$ cat src/rtl/if_fetch.sv
// MIPS instruction-fetch stage: PC owner, single-outstanding imem requester, 1-entry skid and
// IF/ID register, with delay-slot-aware redirect from decode.
module if_fetch #(
  parameter logic [31:0] RESET_PC = 32'h0000_3000
) (
  input  logic        clk,
  input  logic        reset,
  input  logic        stall,
  output logic        imem_req,
  output logic [31:0] imem_addr,
  input  logic        imem_ready,
  input  logic        imem_rvalid,
  input  logic [31:0] imem_rdata,
  output logic        id_valid,
  output logic [31:0] pc_out,
  output logic [31:0] instructure_out,
  input  logic        branch_in,
  input  logic [31:0] branch_addr,
  input  logic        jump_in,
  input  logic [25:0] jump_addr,
  input  logic        jump_reg_in,
  input  logic [31:0] jump_reg_addr
);

  logic [31:0] r_fetch_pc;
  logic        r_outstanding;
  logic [31:0] r_out_pc;
  logic        r_out_kill;
  logic        r_sk_valid;
  logic [31:0] r_sk_pc;
  logic [31:0] r_sk_instr;
  logic        r_id_valid;
  logic [31:0] r_pc_out;
  logic [31:0] r_instr_out;
  logic        r_redir_pending;
  logic [31:0] r_redir_target;

  logic        w_resp;
  logic        w_resp_live;
  logic        w_load;
  logic        w_to_skid;
  logic        w_accept;
  logic        w_redir;
  logic        w_d_issued;
  logic [31:0] w_d;
  logic [31:0] w_target;

  // Responses with nothing outstanding (e.g. stale ones across a reset) are ignored.
  assign w_resp      = imem_rvalid && r_outstanding;
  assign w_resp_live = w_resp && !r_out_kill;
  assign w_load      = !stall || !r_id_valid;
  assign w_to_skid   = w_resp_live && !w_load;

  // Also hold off while the skid is filling, so a later response always has a slot.
  assign imem_req  = reset && (!r_outstanding || imem_rvalid) && !r_sk_valid && !w_to_skid;
  assign imem_addr = r_fetch_pc;
  assign w_accept  = imem_req && imem_ready;

  assign w_redir    = r_id_valid && !stall && (branch_in || jump_in || jump_reg_in);
  assign w_d        = r_pc_out + 32'd4;
  assign w_d_issued = r_sk_valid || r_outstanding;

  always_comb begin
    w_target = w_d + (branch_addr << 2);
    if (jump_reg_in) begin
      w_target = jump_reg_addr & 32'hFFFF_FFFC;
    end else if (jump_in) begin
      w_target = {w_d[31:28], jump_addr, 2'b00};
    end
  end

  always_ff @(posedge clk or negedge reset) begin
    if (!reset) begin
      r_fetch_pc      <= RESET_PC;
      r_outstanding   <= 1'b0;
      r_out_pc        <= 32'd0;
      r_out_kill      <= 1'b0;
      r_sk_valid      <= 1'b0;
      r_sk_pc         <= 32'd0;
      r_sk_instr      <= 32'd0;
      r_id_valid      <= 1'b0;
      r_pc_out        <= 32'd0;
      r_instr_out     <= 32'd0;
      r_redir_pending <= 1'b0;
      r_redir_target  <= 32'd0;
    end else begin
      // A request issued alongside a redirect is younger than the delay slot when the slot
      // is already in the skid or responding now.
      if (w_accept) begin
        r_outstanding <= 1'b1;
        r_out_pc      <= r_fetch_pc;
        r_out_kill    <= w_redir && w_d_issued;
      end else begin
        if (w_resp) r_outstanding <= 1'b0;
        if (w_redir && r_sk_valid) r_out_kill <= 1'b1;
      end

      if (w_redir && w_d_issued) begin
        r_fetch_pc <= w_target;
      end else if (w_accept) begin
        if (r_redir_pending) begin
          r_fetch_pc      <= r_redir_target;
          r_redir_pending <= 1'b0;
        end else if (w_redir) begin
          r_fetch_pc <= w_target;
        end else begin
          r_fetch_pc <= r_fetch_pc + 32'd4;
        end
      end else if (w_redir) begin
        r_redir_pending <= 1'b1;
        r_redir_target  <= w_target;
      end

      if (w_load) begin
        if (r_sk_valid) begin
          r_id_valid  <= 1'b1;
          r_pc_out    <= r_sk_pc;
          r_instr_out <= r_sk_instr;
          r_sk_valid  <= w_resp_live && !w_redir;
          r_sk_pc     <= r_out_pc;
          r_sk_instr  <= imem_rdata;
        end else if (w_resp_live) begin
          r_id_valid  <= 1'b1;
          r_pc_out    <= r_out_pc;
          r_instr_out <= imem_rdata;
        end else begin
          r_id_valid <= 1'b0;
        end
      end else if (w_to_skid) begin
        r_sk_valid <= 1'b1;
        r_sk_pc    <= r_out_pc;
        r_sk_instr <= imem_rdata;
      end
    end
  end

  assign id_valid        = r_id_valid;
  assign pc_out          = r_pc_out;
  assign instructure_out = r_instr_out;

endmodule

$ cat config.mk
export PLATFORM = asap7
export DESIGN_NAME = if_fetch
export DESIGN_NICKNAME = d
export VERILOG_FILES = /design/src/rtl/if_fetch.sv
export SDC_FILE = /design/constraint.sdc
export NUM_CORES = 1
export LEC_CHECK = 0
export BUFFER_PORTS_ARGS = -buffer_cell BUFx3_ASAP7_75t_R
export CAP_MARGIN = 0
export CORE_ASPECT_RATIO = 2
export CORE_MARGIN = 2
export CORE_UTILIZATION = 60
export CORNER = BC
export DETAILED_ROUTE_END_ITERATION = 10
export PLACE_DENSITY = 0.84
export RECOVER_POWER = 25
export SLEW_MARGIN = 20
export SYNTH_ARGS = -nofsm -noshare
export SYNTH_HDL_FRONTEND = slang
export SYNTH_SLANG_ARGS = --single-unit
$ cat constraint.sdc
# times in ps, capacitances in fF
create_clock -name clk -period 485 [get_ports clk]
set_input_delay 48.5 -clock clk [delete_from_list [all_inputs] [get_ports clk]]
set_output_delay 48.5 -clock clk [all_outputs]
set_load 1 [all_outputs]
== After elaboration in Yosys (flattened, before gate mapping) ==
Index checks and enable logic that the tools add are counted.
Widths: inputs -> output; s select.
Word-level totals
  output and inout bits: 98
  register bits after elaboration: 229
  bits in latches: 0
  input bits: 130
  bits in writable memories: 0
  logic and storage cells: 80
  memories: 0
  ROM bits: 0
Cells by class
  div/mod/pow operators: 0
  bitwise logic cells: 2
  $lt $le $gt $ge: 0
  muxes and demuxes: 27
  multipliers: 0
  add/sub/neg operators: 3
  equality and inequality tests: 1
  shifts and indexed selects: 0
  reductions and logical operators: 35
Operators by type and width (count)
  $mux 32: 16
  $add 32x3->32 const B: 2
  $add 32x32->32: 1
  $logic_and 1x1->1: 12
  $reduce_bool 2->1: 6
  $mux 1: 11
  $logic_not 1->1: 8
  $reduce_and 2->1: 3
  $logic_or 1x1->1: 5
  $reduce_and 3->1: 1
  $ne 2x2->1 const B: 1
  $not 1->1: 2

== Longest topological paths before layout ==
Gate-level depths: netlist (run 1).
  depth in word-level cells: 9
  depth in mapped cells: 15
  gate-level depth less buffers: 14

== Worst setup path after synthesis (run 1) ==
OpenSTA, ideal clock, no wires.
  kind: reg2reg
  start: register r_pc_out[4] (netlist: pc_out[4])
  end: register r_redir_target[29]
  library setup time: 15.3 ps
  required time: 469.7 ps
  cell stages (with the launch flop): 14
  path slack: 93.2 ps
  arrival time: 376.6 ps
  period minus slack after synthesis: 391.8 ps
  path buffers: 1
  cell sequence: DFFASRHQNx1 -> BUFx6f -> OR5x1 -> OR3x2 -> OR3x1 -> OR3x1 -> AOI21x1 -> XNOR2x2 -> OR5x1 -> AO211x2 -> OA211x2 -> OR3x1 -> OR3x1 -> OAI21x1
On the way
  cells in the longest elaborated chain, start to end: 4
Ends and longest elaborated chain
  from (decl): RTL line 33  | logic [31:0] r_pc_out;
  from (signal assigned): RTL line 117  | r_pc_out <= r_sk_pc;
  from (signal assigned): RTL line 124  | r_pc_out <= r_out_pc;
  $add 32x3->32 *: RTL line 60  | assign w_d = r_pc_out + 32'd4;
  $add 32x32->32: RTL line 64  | w_target = w_d + (branch_addr << 2);
  $mux 32 *: RTL line 67  | end else if (jump_in) begin
  $mux 32 *: RTL line 65  | if (jump_reg_in) begin
  to (signal assigned): RTL line 111  | r_redir_target <= w_target;
  to (decl): RTL line 36  | logic [31:0] r_redir_target;
Every way passes the cells marked *; elsewhere a longest branch is shown, timed or not.
A chain may end at the register's enable or synchronous reset.

== Worst setup path after layout (run 1) ==
  start: register r_pc_out[4] (netlist: pc_out[4])
  end: register r_fetch_pc[31] (netlist: imem_addr[31])
On the way
  cells in the longest elaborated chain, start to end: 8
Ends and longest elaborated chain
  $add 32x3->32 *: RTL line 60
  $add 32x32->32: RTL line 64
  $mux 32 *: RTL line 67
  $mux 32 *: RTL line 65
  $mux 32: RTL line 104  | end else if (w_redir) begin
  $mux 32: RTL line 101  | if (r_redir_pending) begin
  $mux 32: RTL line 100  | end else if (w_accept) begin
  $mux 32 *: RTL line 98  | if (w_redir && w_d_issued) begin
  to (signal assigned): RTL line 99  | r_fetch_pc <= w_target;
  to (signal assigned): RTL line 102  | r_fetch_pc <= r_redir_target;
  to (signal assigned): RTL line 105  | r_fetch_pc <= w_target;
  to (decl): RTL line 25  | logic [31:0] r_fetch_pc;
Every way passes the cells marked *; elsewhere a longest branch is shown, timed or not. The select of a mux whose other input is x is not followed.

==> summary.txt, run 1 <==
Critical path
  • Sum of buffers and inverters on the critical path: 0
  • WP data required: roughly 530 ps
  • R2R setup slack: between 20 and 30 ps
  • CP max stage cell: DFFASRHQNx1
  • Kind of critical path: flop to flop
  • Startpoint types: flop
  • Crit end category: flop
  • Reg2reg end: imem_addr[31]$_DFFE_PN0P_
  • CP max stage delay: 62 ps
  • Reg-to-reg startpoint: pc_out[4]$_DFFE_PN0P_
  • CP delay by family, top: simple AND/OR/NAND/NOR gates
  • Crit-path max FO: 14
  • Worst r2r path cells: 12
  • Cell Chain, Critical Path: OR5x1, OR3x2, NOR3x1, XNOR2x2, OAI21x1, AND3x1, AND4x1, OA211x2, OR5x1, AND4x1, AND2x2, AO221x1
  • Crit path DAT: 503 ps

Global routing
  • All-Layer GR Usage: 0.123
  • First-pass GRT wire length: 9.15 mm
  • Congestion Overflow GR: 0
  • Largest net degree at the start of global routing: approximately 130
  • Number of global-route vias before repair: 17.0k

Job
  • Max-Cap Viols: 0

Synthesis
  • Post-synth ARST share: 1.00
  • Area leader, netlist: DFFASRHQNx1
  • Synth Register Bits: 229
  • Avg Cell Area, Syn: between 0.1 and 0.15 µm²
  • Post-synth top area share: 0.373
  • Count of different cell masters after synthesis: 45
  • Seq/Total Area, Yosys: 0.373
  • Ranking of synthesized cells by area: DFFASRHQNx1, NAND2x1, AO21x1
  • Cell area after synthesis: 233 µm²
  • Synth warn: 1
  • Cells after Synth: about 1.7k
  • Cell with the most instances after synthesis: DFFASRHQNx1
  • Post-synth top cells: DFFASRHQNx1, NAND2x1, AO21x1
  • Top FF cell, synth: DFFASRHQNx1

STA
  • Slew Viols, Final: 0
  • Final min period: between 400 and 500 ps
  • Final period util: 0.940
  • Unrepaired setup endpoints after global routing: no
  • Max Freq: ~2.2 GHz
  • Slew headroom: 0.173
  • Sum Neg Setup Slack: 0 ps
  • Worst slew pin tran: ~260 ps
  • Setup ws final: between 20 and 30 ps
  • Setup Skew: ~6 ps
  • # setup viols final: 0
  • Final Hold Vio Count: 0
  • Hold slack: between 8 and 9 ps

Die
  • I/O pin cnt: roughly 230
  • Die Span X: between 15 and 20 µm
  • Core area: around 380 µm²
  • Die Y: ~32 µm
  • Die Area: between 500 and 600 µm²
  • Starting density of the core: 0.611
  • Site row count: a little over 100

Final layout
  • Nets: between 2k and 2.5k
  • Post-Layout Cell Count: 2,355
  • # diodes: 0
  • P&R area growth vs syn: 15.6%
  • Share of cells above drive strength 1: 0.341

Clock tree
  • Worst-path clk slew: ~16 ps
  • Post-CTS Setup Bufs: 0
  • TritonCTS clock tree: built
  • Cells resized by post-CTS repair: 0
  • CTS Buf Count: 12
  • Max Root-Sink Buffers: 3
  • H-tree Lvls: 1
  • Sink Count: around 230
  • CTS root buffer: BUFx8
  • Worst-Skew Late Latency: around 63 ps

Route
  • Wire length per cell: 2.57 µm
  • Total Wirelength: a little over 6 mm
  • Drt pass-1 iters: 4
  • Via-to-Cell Ratio: ~8
  • DRC Markers: 0
  • Iter 0 DRT Violations: 449
  • Vias: ~19k
  • Post-route ant nets: 0

Placed design
  • Post-Place Cells: around 2.3k
  • Hpwl dp: 4.62 mm
  • GPL Wtd Cong: approximately 0.64
  • Post-Place Setup Slack: 42.1 ps
  • Port buffer count: 223

Power
  • Pleak: about 140 nW
  • Peak supply drop: approximately 0.0057 V
  • Pwr per Cell Area: 16,200 nW/µm²

Min path
  • Worst hold start: jump_reg_addr[27]
  • HP Class: input port to flop
  • Hold path cells: 4
  • Hold EP: imem_addr[27]$_DFFE_PN0P_

Outcome
  • Outcome: complete, no violations
[metrics by stage]
stage	utilization	area, µm²	total power [mW]
global route	0.706	269	4.46
CTS	0.705	268	4.33
detailed placement	0.686	261	3.83
floorplan	-	242	3.32
global placement	0.686	261	3.79
finish	0.706	269	4.34
[flip-flops by register name (all words and copies together) (netlist names)]
| name | count |
|---|---|
| r_redir_target | 32 |
| r_outstanding | 1 |
| r_out_kill | 1 |
| pc_out | 32 |
| imem_addr | 32 |
| r_sk_pc | 32 |
| r_redir_pending | 1 |
| instructure_out | 32 |
| r_sk_instr | 32 |
| r_sk_valid | 1 |
| id_valid | 1 |
| r_out_pc | 32 |
[cells by family (layout without fill, tap and decap cells)]
| logic type | after synthesis | after routing | share of synthesized area |
|---|---|---|---|
| compound gates | 619 | 619 | 0.295 |
| xor+xnor | 83 | 83 | 0.0574 |
| fa+ha+maj | 10 | 10 | 0.00596 |
| buf+inv | 299 | 482 | 0.0714 |
| flops | 229 | 229 | 0.373 |
| other cells | 1 | 229 | 0.000188 |
| simple gates | 499 | 499 | 0.197 |
[layer usage]
metal / vias to the layer above / part of all wire / wire length, µm / track usage
M1: 6634 / - / - / -
M2: 10100 / 0.28 / 1710 / 0.237
M3: 1595 / 0.53 / 3200 / 0.279
M4: 174 / 0.15 / 910 / 0.0481
M5: 2 / 0.038 / 227 / 0.0311
M6: 2 / 0 / 0 / 0.000107
M7: - / 0.00017 / 1 / 0.000392
[layout by cell type (no fill, tap or decap), drive strengths merged, types with 55 or more instances in the layout]
master and count:
BUF 295, DFFASRHQN 229, TIEHI 229, NAND2 195
AO21 194, INV 186, OA21 125, OA211 101
NOR2 62, XNOR2 61, OR3 60, AOI21 55
[timing repair]
action | CTS | global route
endpoints found under the hold margin | 35 | 2
hold buffers | 33 | 2
endpoints found under the setup margin | 0 | 0
[worst max path at each step]
stage,startpoint,endpoint,slack [ps],depth (start not counted)
2_1_floorplan,pc_out[4]$_DFFE_PN0P_,r_redir_target[29]$_DFFE_PN0P_,93,13
3_3_place_gp,pc_out[4]$_DFFE_PN0P_,imem_addr[31]$_DFFE_PN0P_,49,12
3_5_place_dp,pc_out[4]$_DFFE_PN0P_,imem_addr[31]$_DFFE_PN0P_,42,12
4_1_cts,pc_out[4]$_DFFE_PN0P_,imem_addr[31]$_DFFE_PN0P_,37,12
5_1_grt,pc_out[4]$_DFFE_PN0P_,imem_addr[31]$_DFFE_PN0P_,23,12
6_report,pc_out[4]$_DFFE_PN0P_,imem_addr[31]$_DFFE_PN0P_,29,12
[worst min-delay path, cell delays in order]
cell and delay, ps:
BUFx3 11, AND4x1 12, AOI221x1 6, NAND2x1 6
[final cells by class]
type                    instances  area (µm²)
multi-input cells            1211         129
fillers                      1919         112
flip-flops and latches        229        86.8
repair buffers                277        24.1
tie cells                     229        10.0
inverters                     185        8.11
well taps                     204        5.95
clock buffers                  18        4.46
clock inverters                 2       0.408
[power by group]
part | switching [mW] | internal [mW]
Sequential | 0.343 | 1.20
Clock | 0.244 | 0.257
Combinational | 1.05 | 1.25
Total | 1.64 | 2.71
No activity file was read; power rests on OpenSTA's default activity.
==> run 2: changes to the inputs <==
- RECOVER_POWER: 25 -> not set
==> run 2 against run 1 <==
  * Clock power about the same
  * First-iteration DRC count up 8.9%
  * Sequential power about the same
  * Global-route usage unchanged
  * Critical path type unchanged
  * Largest cell class unchanged
  * Highest routed layer unchanged
==> summary.txt, run 2 (same netlist as run 1, synthesis figures left out) <==
Critical path
  • Kind of critical path: flop to flop
  • CP max stage delay: 61 ps (about the same)
  • CP delay by family, top: simple AND/OR/NAND/NOR gates
  • Crit path DAT: 503 ps (about the same)
  • Crit-path max FO: 14 (unchanged)
  • Sum of buffers and inverters on the critical path: 0 (unchanged)
  • WP data required: 532 ps (about the same)
  • Startpoint types: flop
  • Worst r2r path cells: 12 (unchanged)
  • Crit end category: flop
  • Crit path depth: 12 (unchanged)
  • CP max stage cell: DFFASRHQNx1
  • Cell Chain, Critical Path: OR5x1, OR3x2, NOR3x1, XNOR2x2, OAI21x1, AND3x1, AND4x1, OA211x2, OR5x1, AND4x1, AND2x2, AO221x1

Die
  • Die Area: 571 µm² (unchanged)
  • I/O pin cnt: 228 (unchanged)
  • Site row count: 102 (unchanged)
  • Starting density of the core: 0.611 (unchanged)
  • Die Span X: 17.9 µm (unchanged)
  • Core area: 381 µm² (unchanged)
  • Die Y: 31.8 µm (unchanged)

Global routing
  • Congestion Overflow GR: 0 (unchanged)
  • Number of global-route vias before repair: 17.0k (unchanged)
  • All-Layer GR Usage: 0.123 (unchanged)
  • First-pass GRT wire length: 9.15 mm (unchanged)
  • Largest net degree at the start of global routing: 128 (unchanged)

Power
  • Net switching power of the design: 1.64 mW (+0.12%)
  • Clock power share: 0.116 (about the same)
  • Combinational Power Share: 0.530 (about the same)
  • Pwr per Cell Area: 16,100 nW/µm² (about the same)
  • Sequential power share: 0.355 (about the same)
  • Sw frac: 0.377 (about the same)
  • Pint: 2.71 mW (about the same)
  • Pleak: 145 nW (+0.29%)
  • Power, Total: 4.35 mW (about the same)
  • Peak supply drop: 0.00573 V (+0.80%)

Clock tree
  • TritonCTS clock tree: built
  • H-tree Lvls: 1 (unchanged)
  • CTS Buf Count: 12 (unchanged)
  • Post-CTS Setup Bufs: 0 (unchanged)
  • Sink Count: 229 (unchanged)
  • Worst-Skew Late Latency: 63 ps (about the same)
  • Worst-path clk slew: 16 ps (about the same)
  • CTS root buffer: BUFx8
  • Max Root-Sink Buffers: 3 (unchanged)

Final layout
  • Fill count: 1,913 (-0.31%)
  • Commonest non-fill, non-tap cell in the layout: BUFx3
  • Nets: 2,276 (unchanged)
  • # diodes: 0 (unchanged)
  • Most frequent cells in the layout: BUFx3, DFFASRHQNx1, TIEHIx1, NAND2x1, AO21x1
  • P&R area growth vs syn: 15.8%
  • Share of cells above drive strength 1: 0.341 (unchanged)
  • Post-Layout Cell Count: 2,355 (unchanged)

Route
  • Post-route ant nets: 0 (unchanged)
  • DRC Markers: 0 (unchanged)
  • Via-to-Cell Ratio: 7.86 (about the same)
  • Wire length per cell: 2.57 µm (+0.13%)
  • Vias: 18.5k (-0.049%)
  • Total Wirelength: 6.05 mm (+0.13%)
  • Drt pass-1 iters: 4 (unchanged)
  • Iter 0 DRT Violations: 489 (+8.9%)

STA
  • Final period util: 0.940 (about the same)
  • Sum Neg Setup Slack: 0 ps (unchanged)
  • Slew Viols, Final: 0 (unchanged)
  • Setup ws final: 29.3 ps (+0.330 ps)
  • Setup Skew: 6.12 ps (+0.113 ps)
  • Worst slew pin tran: 248 ps (-16.6 ps)
  • Max Freq: 2.19 GHz (about the same)
  • Final min period: 456 ps (-0.330 ps)
  • Slew headroom: 0.225 (+0.0519)
  • # setup viols final: 0 (unchanged)
  • Unrepaired setup endpoints after global routing: no
  • Hold slack: 5.23 ps (-3.60 ps)
  • Final Hold Vio Count: 0 (unchanged)

Min path
  • HP Class: input port to async pin

Placed design
  • Port buffer count: 223 (unchanged)
  • Hpwl dp: 4.62 mm (unchanged)
  • Post-Place Cells: 2,298 (unchanged)
  • Post-Place Setup Slack: 42.1 ps (unchanged)
  • GPL Wtd Cong: 0.643 (unchanged)

Outcome
  • Outcome: complete, no violations

Job
  • Max-Cap Viols: 0 (unchanged)
[run 2: changes by cell type in the layout (fill, tap and decap cells not counted)]
cell     previous run  this run
BUFx2              41        37
BUFx16f            11        12
BUFx3             234       235
BUFx4               0         1
BUFx6f              3         4
[run 2: worst paths after layout]
check	start	endpoint	slack, ps
max	pc_out[4]$_DFFE_PN0P_	imem_addr[31]$_DFFE_PN0P_	29
min	reset	pc_out[3]$_DFFE_PN0P_	5
max reg2reg	pc_out[4]$_DFFE_PN0P_	imem_addr[31]$_DFFE_PN0P_	29
min reg2reg	r_redir_target[1]$_DFFE_PN0P_	r_redir_target[1]$_DFFE_PN0P_	38
max in group asynchronous	reset	r_sk_instr[8]$_DFFE_PN0P_	331
min in group clk	jump_reg_addr[27]	imem_addr[27]$_DFFE_PN0P_	8
[run 2: layout make-up]
| cell class | instances | area [µm²] | area share |
|---|---|---|---|
| clock buffers | 18 | 4.46 | 0.0166 |
| clock inverters | 2 | 0.408 | 0.00152 |
| inverters | 185 | 8.11 | 0.0301 |
| well taps | 204 | 5.95 | 0.0221 |
| repair buffers | 277 | 24.4 | 0.0908 |
| multi-input cells | 1211 | 129 | 0.479 |
| flip-flops and latches | 229 | 86.8 | 0.322 |
| tie cells | 229 | 10.0 | 0.0372 |
[run 2: power by group through the flow]
stage	logic, mW	registers (mW)	clock network, mW
2_1_floorplan	1.86	1.46	0
3_3_place_gp	2.25	1.54	0
3_5_place_dp	2.27	1.56	0
4_1_cts	2.29	1.54	0.502
5_1_grt	2.38	1.56	0.521
6_report	2.30	1.54	0.503
[run 2: repair_timing]
item | 4_1_cts | 5_1_grt
hold buffers | 33 | 2
gates resized for setup | 0 | 0
hold endpoints to repair | 35 | 2
[run 2: metrics by stage]
step | instance area [µm²] | util
finish | 269 | 0.707
global route | 269 | 0.707
CTS | 268 | 0.705
detailed placement | 261 | 0.686
global placement | 261 | 0.686
floorplan | 242 | -
[run 2: routing by layer]
layer  track usage  wire length [µm]  up-vias
M1               -                 -     6634
M7        0.000392                 1        -
M3           0.279              3200     1522
M6        0.000107                 0        2
M4          0.0481               896      164
M5          0.0311               226        2
M2           0.237              1720    10200
==> run 3: changes to the inputs <==
- ABC_AREA: not set -> 1
- GPL_TIMING_DRIVEN: not set -> 1
- RECOVER_POWER: not set -> 25
==> run 3 against run 2 <==
  * The run now ends with max-slew violations unresolved
  * Design area rose by 0.47%
  * Register-to-register slack improved by 27 ps
  * Via count fell by 4.3%
  * Synthesized cell count rose by 6.3%
  * Fmax rose by 6.2%
  * Count of clock-buffer cells in the layout did not move
  * First-iteration DRC count fell by 39%
  * Sequential power barely moved
  * Sequential share of layout area fell by 0.15 points
  * Final cell count rose by 6.1%
  * Die area fell by 0.37%
  * Highest routed layer unchanged
  * Largest power group unchanged
==> summary.txt, run 3 <==
Outcome
  • Outcome: complete, but fails checks
  • Failing checks: max-slew violations

Global routing
  • First-pass GRT wire length: 8.88 mm (-3.0%)
  • Largest net degree at the start of global routing: 125 (-2.3%)
  • Number of global-route vias before repair: 16.5k (-2.9%)
  • Congestion Overflow GR: 0 (unchanged)
  • All-Layer GR Usage: 0.121 (-0.00261)

Die
  • Die Area: 568 µm² (-0.37%)
  • Die Y: 31.8 µm (-0.19%)
  • Die Span X: 17.9 µm (-0.17%)
  • I/O pin cnt: 228 (unchanged)
  • Core area: 381 µm² (unchanged)
  • Starting density of the core: 0.608 (-0.00272)
  • Site row count: 102 (unchanged)

STA
  • Slew Viols, Final: 37 (+37)
  • Slew headroom: -0.0117 (-0.236)
  • Max Freq: 2.33 GHz (+6.2%)
  • Sum Neg Setup Slack: 0 ps (unchanged)
  • Final min period: 429 ps (-26.8 ps)
  • Hold slack: 6.43 ps (+1.21 ps)
  • # setup viols final: 0 (unchanged)
  • Setup ws final: 56.0 ps (+26.8 ps)
  • Unrepaired setup endpoints after global routing: no
  • Final period util: 0.884 (-0.0552)
  • Worst slew pin tran: 324 ps (+75.7 ps)
  • Setup Skew: 7.11 ps (+0.993 ps)
  • Final Hold Vio Count: 0 (unchanged)

Route
  • Total Wirelength: 5.82 mm (-3.9%)
  • Drt pass-1 iters: 4 (unchanged)
  • DRC Markers: 0 (unchanged)
  • Iter 0 DRT Violations: 300 (-39%)
  • Wire length per cell: 2.33 µm (-9.4%)
  • Post-route ant nets: 0 (unchanged)
  • Vias: 17.7k (-4.3%)
  • Via-to-Cell Ratio: 7.09 (-9.8%)

Power
  • Power, Total: 4.20 mW (-3.3%)
  • Pwr per Cell Area: 15,500 nW/µm² (-3.8%)
  • Pleak: 136 nW (-6.6%)
  • Peak supply drop: 0.00438 V (-24%)

Critical path
  • Crit path DAT: 478 ps (-24 ps)
  • Startpoint types: flop
  • Crit end category: flop
  • Kind of critical path: flop to flop
  • WP data required: 535 ps (+3 ps)
  • Crit-path max FO: 10 (-4)

Final layout
  • Post-Layout Cell Count: 2,498 (+6.1%)
  • # diodes: 0 (unchanged)
  • Nets: 2,418 (+6.2%)
  • Most frequent cells in the layout: NOR2x1, INVx1, AO21x1, BUFx3
  • Share of cells above drive strength 1: 0.223 (-0.118)
  • Commonest non-fill, non-tap cell in the layout: NOR2x1
  • P&R area growth vs syn: 16.9%

Synthesis
  • Avg Cell Area, Syn: 0.125 µm² (-6.4%)
  • Top FF cell, synth: DFFASRHQNx1
  • Synth warn: 1 (unchanged)
  • Synth Register Bits: 229 (unchanged)
  • Seq/Total Area, Yosys: 0.375 (+0.00167)
  • Post-synth top cells: NOR2x1, INVx1, AO21x1
  • Cells after Synth: 1,850 (+6.3%)
  • Post-synth ARST share: 1.00 (unchanged)
  • Post-synth top area share: 0.375 (+0.00167)
  • Cell with the most instances after synthesis: NOR2x1
  • Ranking of synthesized cells by area: DFFASRHQNx1, NOR2x1, AO21x1
  • Cell area after synthesis: 231 µm² (-0.45%)
  • Area leader, netlist: DFFASRHQNx1
  • Count of different cell masters after synthesis: 39 (-13%)

Clock tree
  • Post-CTS Setup Bufs: 0 (unchanged)
  • Worst-path clk slew: 22 ps (+6 ps)
  • Worst-Skew Late Latency: 66 ps (+3 ps)
  • Sink Count: 229 (unchanged)
  • H-tree Lvls: 1 (unchanged)
  • Cells resized by post-CTS repair: 0 (unchanged)
  • Max Root-Sink Buffers: 3 (unchanged)
  • TritonCTS clock tree: built
  • Hold buffer count at cts: 39 (+18%)
  • CTS root buffer: BUFx8
  • CTS Buf Count: 13 (+1)

Min path
  • HP Class: input port to flop

Placed design
  • Post-Place Setup Slack: 64.7 ps (+22.6 ps)
  • Hpwl dp: 4.56 mm (-1.4%)
  • Post-Place Cells: 2,436 (+6.0%)
  • Port buffer count: 223 (unchanged)
  • GPL Wtd Cong: 0.605 (-5.8%)

Job
  • Max-Cap Viols: 0 (unchanged)
## run 3: cell count changes after synthesis, moves of 41 or more
cell | previous run | this run
AO21x1 | 194 | 269
INVx1 | 185 | 278
NOR2x1 | 62 | 291
OA211x2 | 101 | 2
OA21x2 | 125 | 84
OAI21x1 | 26 | 91
OR3x1 | 59 | 1
XNOR2x2 | 58 | 7
## run 3: critical path, cell delays in order, from the launching register on
cell	delay, ps
DFFASRHQNx1	65
NOR2x2	24
NAND2x2	31
NOR2x2	29
NAND2x2	30
NOR2x2	24
NAND2x1	19
NAND2x1	15
XOR2x2	30
NOR2x1	11
NAND2x1	13
NOR2x1	16
NAND2x1	19
NAND3x1	10
OAI21x1	11
OAI21x1	19
AOI21x1	15
NOR3x1	11
OAI21x1	11
## run 3: worst paths after layout
path / start / end / slack (ps) / depth (start not counted)
max reg2reg: pc_out[3]$_DFFE_PN0P_ / imem_addr[31]$_DFFE_PN0P_ / 56 / 18
min reg2reg: r_redir_target[28]$_DFFE_PN0P_ / r_redir_target[28]$_DFFE_PN0P_ / 39 / 1
min in group asynchronous: reset / r_redir_target[6]$_DFFE_PN0P_ / 22 / 1
min: imem_rdata[12] / r_sk_instr[12]$_DFFE_PN0P_ / 6 / 3
max in group asynchronous: reset / imem_addr[13]$_DFFE_PN1P_ / 204 / 2
max: pc_out[3]$_DFFE_PN0P_ / imem_addr[31]$_DFFE_PN0P_ / 56 / 18
## run 3: power by group
group	internal (mW)	switching, mW
registers	1.17	0.350
clock network	0.265	0.256
logic	1.07	1.10
total	2.50	1.70
## run 3: cell families after synthesis
logic type               after synthesis  synth area share
AO/OA/AOI/OAI                        584             0.262
XOR/XNOR                              50            0.0346
adder cells (fa/ha/maj)                2           0.00145
buffers and inverters                369            0.0814
flip-flops                           229             0.375
other                                  1          0.000189
AND/OR/NAND/NOR                      615             0.246
## run 3: layout make-up
type	instances	area, µm²
Tap cell	204	5.95
Timing Repair Buffer	282	24.4
Clock inverter	4	0.642
Fill cell	2027	110
Sequential cell	229	86.8
Inverter	281	12.3
Tie cell	229	10.0
Clock buffer	18	4.52
Multi-Input combinational cell	1251	126
## run 3: per-layer routing
metal	global-route usage	vias up	routed length (µm)
M5	0.0420	6	315
M4	0.0411	169	755
M6	0.000537	6	3
M1	-	6585	-
M3	0.263	1310	2970
M7	0.00539	-	30
M2	0.237	9629	1740
## run 3: metrics by stage
step	util	cell area, µm²
floorplan	-	241
global placement	0.690	263
detailed placement	0.690	263
CTS	0.711	271
global route	0.711	271
finish	0.711	271
